<file path="src/rtl/sched_ctrl_if.sv">
// Command port of the task-scheduler sequencer.
//   cmd_valid/cmd_ready : request handshake, a command is taken when both are high
//   cmd_op/cmd_tid      : operation code and target task id
//   cmd_info            : info/priority word, meaningful for CREATE
//   cmd_done/cmd_err    : completion pulse and its rejection flag
// master = command source, slave = sequencer.
interface sched_ctrl_if;
    logic        cmd_valid;
    logic        cmd_ready;
    logic [2:0]  cmd_op;
    logic [3:0]  cmd_tid;
    logic [31:0] cmd_info;
    logic        cmd_done;
    logic        cmd_err;

    modport master (
        output cmd_valid, cmd_op, cmd_tid, cmd_info,
        input  cmd_ready, cmd_done, cmd_err
    );

    modport slave (
        input  cmd_valid, cmd_op, cmd_tid, cmd_info,
        output cmd_ready, cmd_done, cmd_err
    );
endinterface

</file>
<file path="src/rtl/sched_ctrl.sv">
// Command sequencer and time-slice controller for the hardware task scheduler.
// Turns task commands into one-cycle one-hot pulses on the task-queue controls,
// waits for the queue/priority search to settle, samples the queue head and
// publishes the running task. A slice timer forces round-robin yields.
// Ports:
//   clk, rst_n        clock, synchronous active-low reset
//   cmd               command port (sched_ctrl_if.slave)
//   task_info_new     info word of the last accepted CREATE
//   enqueue..que_blk  one-hot pulses to the task queue
//   qhead_tid         highest-priority ready tid from the queue
//   empty_flag        queue has no ready task
//   run_tid/run_valid currently dispatched task
//   ctx_switch        one-cycle pulse when {run_valid, run_tid} changes
//
// state      | meaning
// S_IDLE     | ready for a command; serves a pending slice expiry otherwise
// S_ISSUE    | legality check, one queue pulse, task table update
// S_REQUEUE  | yield only: re-enqueue the task that was just dequeued
// S_SETTLE   | wait SETTLE_CYC cycles for the queue search to settle
// S_DISPATCH | sample queue head, finish the command
module sched_ctrl #(
    parameter int NTASK      = 16,
    parameter int TSLICE     = 1000,
    parameter int SETTLE_CYC = 2
) (
    input  logic              clk,
    input  logic              rst_n,
    sched_ctrl_if.slave       cmd,
    output logic [31:0]       task_info_new,
    output logic [NTASK-1:0]  enqueue,
    output logic [NTASK-1:0]  dequeue,
    output logic [NTASK-1:0]  remove,
    output logic [NTASK-1:0]  que_act,
    output logic [NTASK-1:0]  que_blk,
    input  logic [3:0]        qhead_tid,
    input  logic              empty_flag,
    output logic [3:0]        run_tid,
    output logic              run_valid,
    output logic              ctx_switch
);

    localparam logic [2:0]  OP_CREATE  = 3'd0;
    localparam logic [2:0]  OP_BLOCK   = 3'd1;
    localparam logic [2:0]  OP_UNBLOCK = 3'd2;
    localparam logic [2:0]  OP_DELETE  = 3'd3;
    localparam logic [2:0]  OP_YIELD   = 3'd4;
    localparam logic [15:0] SLICE_LOAD  = 16'(TSLICE);
    localparam logic [15:0] SETTLE_LOAD = 16'(SETTLE_CYC - 1);

    typedef enum logic [2:0] {
        S_IDLE,
        S_ISSUE,
        S_REQUEUE,
        S_SETTLE,
        S_DISPATCH
    } state_t;

    typedef enum logic [1:0] {
        T_FREE,
        T_READY,
        T_BLOCKED
    } tstate_t;

    state_t      state, state_nxt;
    tstate_t     task_tbl [NTASK];
    logic [2:0]  op_q;
    logic [3:0]  tid_q;
    logic [31:0] info_q;
    logic        internal_q;
    logic        err_q;
    logic [15:0] settle_cnt;
    logic [15:0] slice_cnt;
    logic        expiry;

    logic        legal;
    logic        accept_ext;
    logic        accept_int;
    logic        new_valid;
    logic [3:0]  new_tid;
    logic        run_changed;
    logic        yield_done;

    always_comb begin
        legal = 1'b0;
        case (op_q)
            OP_CREATE:  legal = (task_tbl[tid_q] == T_FREE);
            OP_BLOCK:   legal = (task_tbl[tid_q] == T_READY);
            OP_UNBLOCK: legal = (task_tbl[tid_q] == T_BLOCKED);
            OP_DELETE:  legal = (task_tbl[tid_q] != T_FREE);
            OP_YIELD:   legal = run_valid;
            default:    legal = 1'b0;
        endcase
    end

    // An empty queue keeps the old tid and only drops run_valid, so the
    // change test sees the valid bit flip rather than a tid change.
    always_comb begin
        new_valid   = !empty_flag;
        new_tid     = empty_flag ? run_tid : qhead_tid;
        run_changed = ({new_valid, new_tid} != {run_valid, run_tid});
        yield_done  = (op_q == OP_YIELD) && !err_q;
    end

    always_comb begin
        state_nxt     = state;
        cmd.cmd_ready = 1'b0;
        cmd.cmd_done  = 1'b0;
        cmd.cmd_err   = 1'b0;
        enqueue       = '0;
        dequeue       = '0;
        remove        = '0;
        que_act       = '0;
        que_blk       = '0;
        accept_ext    = 1'b0;
        accept_int    = 1'b0;
        case (state)
            S_IDLE: begin
                cmd.cmd_ready = 1'b1;
                // External command wins; a pending expiry waits for the next IDLE.
                if (cmd.cmd_valid) begin
                    accept_ext = 1'b1;
                    state_nxt  = S_ISSUE;
                end else if (expiry && run_valid) begin
                    accept_int = 1'b1;
                    state_nxt  = S_ISSUE;
                end
            end
            S_ISSUE: begin
                if (!legal) begin
                    state_nxt = S_DISPATCH;
                end else begin
                    case (op_q)
                        OP_CREATE:  enqueue[tid_q]   = 1'b1;
                        OP_BLOCK:   que_blk[tid_q]   = 1'b1;
                        OP_UNBLOCK: que_act[tid_q]   = 1'b1;
                        OP_DELETE:  remove[tid_q]    = 1'b1;
                        OP_YIELD:   dequeue[run_tid] = 1'b1;
                        default:    ;
                    endcase
                    state_nxt = (op_q == OP_YIELD) ? S_REQUEUE : S_SETTLE;
                end
            end
            S_REQUEUE: begin
                enqueue[run_tid] = 1'b1;
                state_nxt        = S_SETTLE;
            end
            S_SETTLE: begin
                if (settle_cnt == '0) begin
                    state_nxt = S_DISPATCH;
                end
            end
            S_DISPATCH: begin
                cmd.cmd_done = !internal_q;
                cmd.cmd_err  = !internal_q && err_q;
                state_nxt    = S_IDLE;
            end
            default: state_nxt = S_IDLE;
        endcase
    end

    always_ff @(posedge clk) begin
        if (!rst_n) begin
            state         <= S_IDLE;
            op_q          <= '0;
            tid_q         <= '0;
            info_q        <= '0;
            internal_q    <= 1'b0;
            err_q         <= 1'b0;
            settle_cnt    <= '0;
            for (int i = 0; i < NTASK; i++) begin
                task_tbl[i] <= T_FREE;
            end
            task_info_new <= '0;
            run_tid       <= '0;
            run_valid     <= 1'b0;
            ctx_switch    <= 1'b0;
            slice_cnt     <= SLICE_LOAD;
            expiry        <= 1'b0;
        end else begin
            state      <= state_nxt;
            ctx_switch <= 1'b0;

            if (accept_ext) begin
                op_q       <= cmd.cmd_op;
                tid_q      <= cmd.cmd_tid;
                info_q     <= cmd.cmd_info;
                internal_q <= 1'b0;
            end else if (accept_int) begin
                op_q       <= OP_YIELD;
                internal_q <= 1'b1;
            end

            if (state == S_ISSUE) begin
                err_q      <= !legal;
                settle_cnt <= SETTLE_LOAD;
                if (legal) begin
                    case (op_q)
                        OP_CREATE: begin
                            task_tbl[tid_q] <= T_READY;
                            task_info_new   <= info_q;
                        end
                        OP_BLOCK:   task_tbl[tid_q] <= T_BLOCKED;
                        OP_UNBLOCK: task_tbl[tid_q] <= T_READY;
                        OP_DELETE:  task_tbl[tid_q] <= T_FREE;
                        default:    ;
                    endcase
                end
            end else if (state == S_SETTLE && settle_cnt != '0) begin
                settle_cnt <= settle_cnt - 16'd1;
            end

            // Slice timer: reload on a new running task or a served yield,
            // park at TSLICE while idle, otherwise count down to a sticky expiry.
            if (state == S_DISPATCH && (run_changed || yield_done)) begin
                slice_cnt <= SLICE_LOAD;
                expiry    <= 1'b0;
            end else if (!run_valid) begin
                slice_cnt <= SLICE_LOAD;
            end else if (slice_cnt != '0) begin
                slice_cnt <= slice_cnt - 16'd1;
                if (slice_cnt == 16'd1) begin
                    expiry <= 1'b1;
                end
            end

            if (state == S_DISPATCH) begin
                run_valid  <= new_valid;
                run_tid    <= new_tid;
                ctx_switch <= run_changed;
            end
        end
    end

endmodule
</file>
<file path="src/flat_wrapper.sv">
// flat-port wrapper written by rule: the top's interface ports become plain ports
module sched_ctrl_flat 
#(
    parameter int NTASK      = 16,
    parameter int TSLICE     = 1000,
    parameter int SETTLE_CYC = 2
)
  (clk, rst_n, task_info_new, enqueue, dequeue, remove, que_act, que_blk, qhead_tid, empty_flag, run_tid, run_valid, ctx_switch, cmd_cmd_valid, cmd_cmd_op, cmd_cmd_tid, cmd_cmd_info, cmd_cmd_ready, cmd_cmd_done, cmd_cmd_err);
  sched_ctrl_if cmd_i ();
  input  logic clk;
  input  logic rst_n;
  output logic [31:0] task_info_new;
  output logic [NTASK-1:0] enqueue;
  output logic [NTASK-1:0] dequeue;
  output logic [NTASK-1:0] remove;
  output logic [NTASK-1:0] que_act;
  output logic [NTASK-1:0] que_blk;
  input  logic [3:0] qhead_tid;
  input  logic empty_flag;
  output logic [3:0] run_tid;
  output logic run_valid;
  output logic ctx_switch;
  input wire logic [$bits(cmd_i.cmd_valid)-1:0] cmd_cmd_valid;
  input wire logic [$bits(cmd_i.cmd_op)-1:0] cmd_cmd_op;
  input wire logic [$bits(cmd_i.cmd_tid)-1:0] cmd_cmd_tid;
  input wire logic [$bits(cmd_i.cmd_info)-1:0] cmd_cmd_info;
  output wire logic [$bits(cmd_i.cmd_ready)-1:0] cmd_cmd_ready;
  output wire logic [$bits(cmd_i.cmd_done)-1:0] cmd_cmd_done;
  output wire logic [$bits(cmd_i.cmd_err)-1:0] cmd_cmd_err;
  assign cmd_i.cmd_valid = cmd_cmd_valid;
  assign cmd_i.cmd_op = cmd_cmd_op;
  assign cmd_i.cmd_tid = cmd_cmd_tid;
  assign cmd_i.cmd_info = cmd_cmd_info;
  assign cmd_cmd_ready = cmd_i.cmd_ready;
  assign cmd_cmd_done = cmd_i.cmd_done;
  assign cmd_cmd_err = cmd_i.cmd_err;
  sched_ctrl #(.NTASK(NTASK), .TSLICE(TSLICE), .SETTLE_CYC(SETTLE_CYC)) u_core (.clk(clk), .rst_n(rst_n), .cmd(cmd_i), .task_info_new(task_info_new), .enqueue(enqueue), .dequeue(dequeue), .remove(remove), .que_act(que_act), .que_blk(que_blk), .qhead_tid(qhead_tid), .empty_flag(empty_flag), .run_tid(run_tid), .run_valid(run_valid), .ctx_switch(ctx_switch));
endmodule
</file>
<file path="config.mk">
export PLATFORM = ihp-sg13g2
export DESIGN_NAME = sched_ctrl_flat
export DESIGN_NICKNAME = d
export VERILOG_FILES = /design/src/rtl/sched_ctrl_if.sv /design/src/rtl/sched_ctrl.sv /design/src/flat_wrapper.sv
export SDC_FILE = /design/constraint.sdc
export NUM_CORES = 1
export LEC_CHECK = 0
export ABC_CLOCK_PERIOD_IN_PS = 3400
export CAP_MARGIN = 20
export CORE_UTILIZATION = 64
export DETAILED_ROUTE_END_ITERATION = 7
export DONT_BUFFER_PORTS = 1
export MAX_ROUTING_LAYER = Metal4
export PLACE_DENSITY = 0.83
export SYNTH_ARGS = -nofsm -noshare
export SYNTH_HDL_FRONTEND = slang
export SYNTH_SLANG_ARGS = --single-unit
</file>
<file path="constraint.sdc">
create_clock -name clk -period 3.4 [get_ports clk]
set_input_delay 0.68 -clock clk [delete_from_list [all_inputs] [get_ports clk]]
set_output_delay 0.68 -clock clk [all_outputs]
set_load 0.01 [all_outputs]
</file>
==> reports/summary.md <==
### Run status
- **outcome** finished, violations left
- **violated checks** fanout limit

### Cells and area
- **Filler cells** 920
- **# diodes** 0
- **layout cell share with drive strength beyond 1** 7.67%
- **number of nets in the finished design** 1,044
- **growth of design area from synthesis to finish** 14.3%

### GRT
- **initial antenna violation count** 0
- **global-route wire length before repair** 45.2 mm
- **Total GRT Usage** 15.3%
- **number of global-route vias before repair** 6,387
- **Congestion Overflow GR** 0
- **largest net degree at the start of global routing** 109

### Setup path
- **CP Data Arrival Time** 2.29 ns
- **maximum single-stage delay on the critical path** 0.37 ns
- **worst-path cell chain** mux4_1 > mux4_1 > mux2_2 > nand4_1 > buf_1 > o21ai_1
- **biggest fanout along the worst timing path** 8
- **Critical Setup Path Class** reg2out
- **library cell contributing the largest single delay on the critical path** sg13g2_nand4_1
- **most repeated library cell on the critical path** sg13g2_mux4_1
- **CP required** 2.72 ns
- **startpoint types** flop
- **setup slack on the worst flop-to-flop path** 1.22 ns
- **endpoint kind of the worst setup timing path** output port

### Power and ir drop
- **internal power of the cells** 4540 uW
- **Power per Cell Area** 338 mW/mm^2
- **Clock Power Share** 34.6%
- **switching fraction of total power** 21.8%
- **sequential share of power** 47.6%
- **combinational cell fraction of total power** 17.8%
- **Net Switching** 1270 uW
- **maximum VDD drop** 0.00467 V
- **LEAKAGE** 0.494 uW

### Clocking
- **Clock H-tree levels** 5
- **post_cts resized** 0
- **root buffer cell** sg13g2_buf_8
- **postcts setup bufs** 0
- **cts hold-fix bufs** 0
- **total clock sinks** 151
- **maximum buffer depth of the clock tree** 3
- **CTS Buf Count** 49
- **clock network latency to the later pin of the worst-skew pair** 0.37 ns
- **post-CTS clock slew at the launch and capture registers of the worst setup and hold paths** 0.03 ns
- **clock tree from TritonCTS** built

### Timing
- **max_slew headroom** 78.1%
- **Max Fclk** 0.337 GHz
- **pins over their fanout limit** 1
- **skew final** 0.00742 ns
- **fin. max-slew vios** 0
- **fin crit period** 2.97 ns
- **Tcrit/Tclk final** 87.3%
- **Final Worst Setup Slack** 0.433 ns
- **final count of negative-setup-slack endpoints** 0
- **RSZ-0062 raised after global routing** no
- **total count of hold-check failures in the final report** 0
- **TNS Setup** 0 ns
- **Slew @ Worst Pin** 0.550 ns

### Drt
- **average routed wire per standard cell** 28.9 um
- **first-pass iteration count of the detailed router** 4
- **via count** 6,115
- **detailed-route vias per instance** 6.09
- **DRC violations left** 0
- **Final Routed Wirelength** 29.0 mm
- **drt initial violations** 359
- **Post-DRT Antenna Nets** 0

### Yosys
- **multiplexer share of the synthesized area** 14.7%
- **fraction of synthesized cell area in xor and xnor cells** 2.02%
- **number of standard cells after synthesis** 832
- **cell area after synthesis** 0.0151 sq mm
- **simple-gate area share of the yosys netlist** 24.8%
- **mean cell area of the mapped netlist** 18.1 sq um
- **main combinational cell family by area after synthesis** simple AND/OR/NAND/NOR gates
- **area share of the largest cell type after synthesis** 49.1%
- **cell taking the most area after synthesis** sg13g2_dfrbpq_1
- **distinct cell type count of the synthesized netlist** 42
- **warnings from Yosys** 1
- **dominant cells by area after synthesis** sg13g2_dfrbpq_1, sg13g2_mux2_1, sg13g2_and2_1
- **Seq/Total Area, Yosys** 49.1%
- **complex-gate fraction of the synthesized area** 3.49%
- **flip-flop and latch count after synthesis** 151

### Place
- **port bufs** 0
- **dpl ws** 0.860 ns
- **final weighted congestion in routability-driven placement** 0.772
- **post-detailed-placement half-perimeter wirelength** 21.1 mm

### Floorplanning
- **number of primary I/O pins** 168
- **die footprint** 0.0355 sq mm
- **number of rows created at floorplan** 40
- **initial core utilization** 65.0%
- **number of tap cells inserted** 0
- **Die H** 188 um
- **floorplan core area** 0.0232 sq mm
- **overall die width** 188 um

### Flow run
- **number of maximum-capacitance constraint violations** 0

### Hold path
- **kind of path behind the tightest hold check** reg2reg

==> logic make-up after synthesis <==
| logic type | Yosys count |
|---|---|
| AO/OA/AOI/OAI | 54 |
| XOR/XNOR | 21 |
| buffers and inverters | 92 |
| flip-flops | 151 |
| multiplexers | 111 |
| other | 1 |
| AND/OR/NAND/NOR | 402 |
==> cells in the final DEF (no fill, tap or decap), types with 4 or more instances in the layout <==
master and instances:
sg13g2_dfrbpq_1 151, sg13g2_tiehi 151, sg13g2_and2_1 111, sg13g2_mux2_1 100, sg13g2_nor2_1 77, sg13g2_buf_1 43
sg13g2_nand2_1 35, sg13g2_buf_8 33, sg13g2_nor3_1 32, sg13g2_o21ai_1 31, sg13g2_nand3_1 27, sg13g2_nand2b_1 21
sg13g2_inv_1 20, sg13g2_buf_16 16, sg13g2_nor4_1 15, sg13g2_nand4_1 15, sg13g2_a21oi_1 15, sg13g2_xnor2_1 14
sg13g2_nor2b_1 12, sg13g2_mux4_1 10, sg13g2_and4_1 9, sg13g2_nor2_2 7, sg13g2_nor3_2 7, sg13g2_or3_1 7
sg13g2_nand3b_1 7, sg13g2_or2_1 7, sg13g2_xor2_1 7, sg13g2_a21oi_2 4, sg13g2_or4_1 4
==> critical path, delay by kind of cell (launching register included) <==
family                 cells  cell delay (ns)
AO/OA/AOI/OAI              1             0.22
buffers and inverters      1             0.23
flip-flops                 1             0.30
multiplexers               3             0.80
AND/OR/NAND/NOR            1             0.37
==> final timing paths <==
path              cells after the start          start                 endpoint
setup / recovery                      6           flop              enqueue[12]
hold / removal                        2  u_core.expiry            u_core.expiry
setup reg to reg                      8           flop  u_core.task_info_new[5]
hold reg to reg                       2  u_core.expiry            u_core.expiry
==> metrics by stage <==
| stage | util [%] | std cells | power, uW | hold slack [ns] | area, sq um |
|---|---|---|---|---|---|
| after global placement | 67.6 | 946 | 3760 | 0.274 | 15700 |
| final | 74.3 | 1004 | 5810 | 0.283 | 17200 |
| after global routing | 74.3 | 1004 | 6010 | 0.314 | 17200 |
| after floorplan | - | 982 | 3670 | 0.261 | 16100 |
| after CTS | 74.3 | 1004 | 5810 | 0.283 | 17200 |
| after detailed placement | 67.6 | 946 | 3780 | 0.276 | 15700 |
==> Yosys cell counts, drive strengths merged <==
master and instances:
buf 79, tiehi 1, or2 8, a22oi 2, a221oi 2, nor4 16, inv 13, nand4 15
a21oi 19, or4 4, nor3 39, mux4 10, xor2 7, dfrbpq 151, nor2 84, mux2 101
and3 2, and2 111, nand3b 7, nor2b 13, o21ai 31, nand2 36, or3 9, nand2b 21
and4 10, xnor2 14, nand3 27
==> flip-flops by register name, indices dropped and copies added, names as in the netlist, named ones only <==
signal	count
u_core.info_q	32
u_core.slice_cnt	16
u_core.err_q	1
u_core.state	3
u_core.task_info_new	32
u_core.settle_cnt	16
u_core.op_q	3
u_core.ctx_switch	1
u_core.task_tbl	32
u_core.run_valid	1
u_core.tid_q	4
u_core.internal_q	1
u_core.run_tid	4
u_core.expiry	1
==> area by class of cell <==
type	instances	area (sq um)	area share, %
Sequential cell	151	7400	43.0
Multi-Input combinational cell	588	6770	39.4
Clock buffer	49	1500	8.74
Tie cell	151	1100	6.37
Timing Repair Buffer	43	312	1.81
Inverter	13	74.4	0.432
Clock inverter	9	49.0	0.285
==> power groups by stage <==
stage	Sequential [uW]	Combinational (uW)	Clock [uW]
floorplan	2720	950	0
detailed placement	2780	1000	0
global route	2780	1110	2110
CTS	2770	1020	2020
global placement	2780	983	0
finish	2770	1030	2010
==> per-layer routing <==
metal / up-vias / routed length (um) / track usage, %
Metal1: 3148 / - / -
Metal2: 2814 / 15100 / 27.7
Metal3: 153 / 13100 / 17.3
Metal4: 0 / 814 / 0.126
Metal5: - / 0 / -
(Power assumes the default switching activity.)
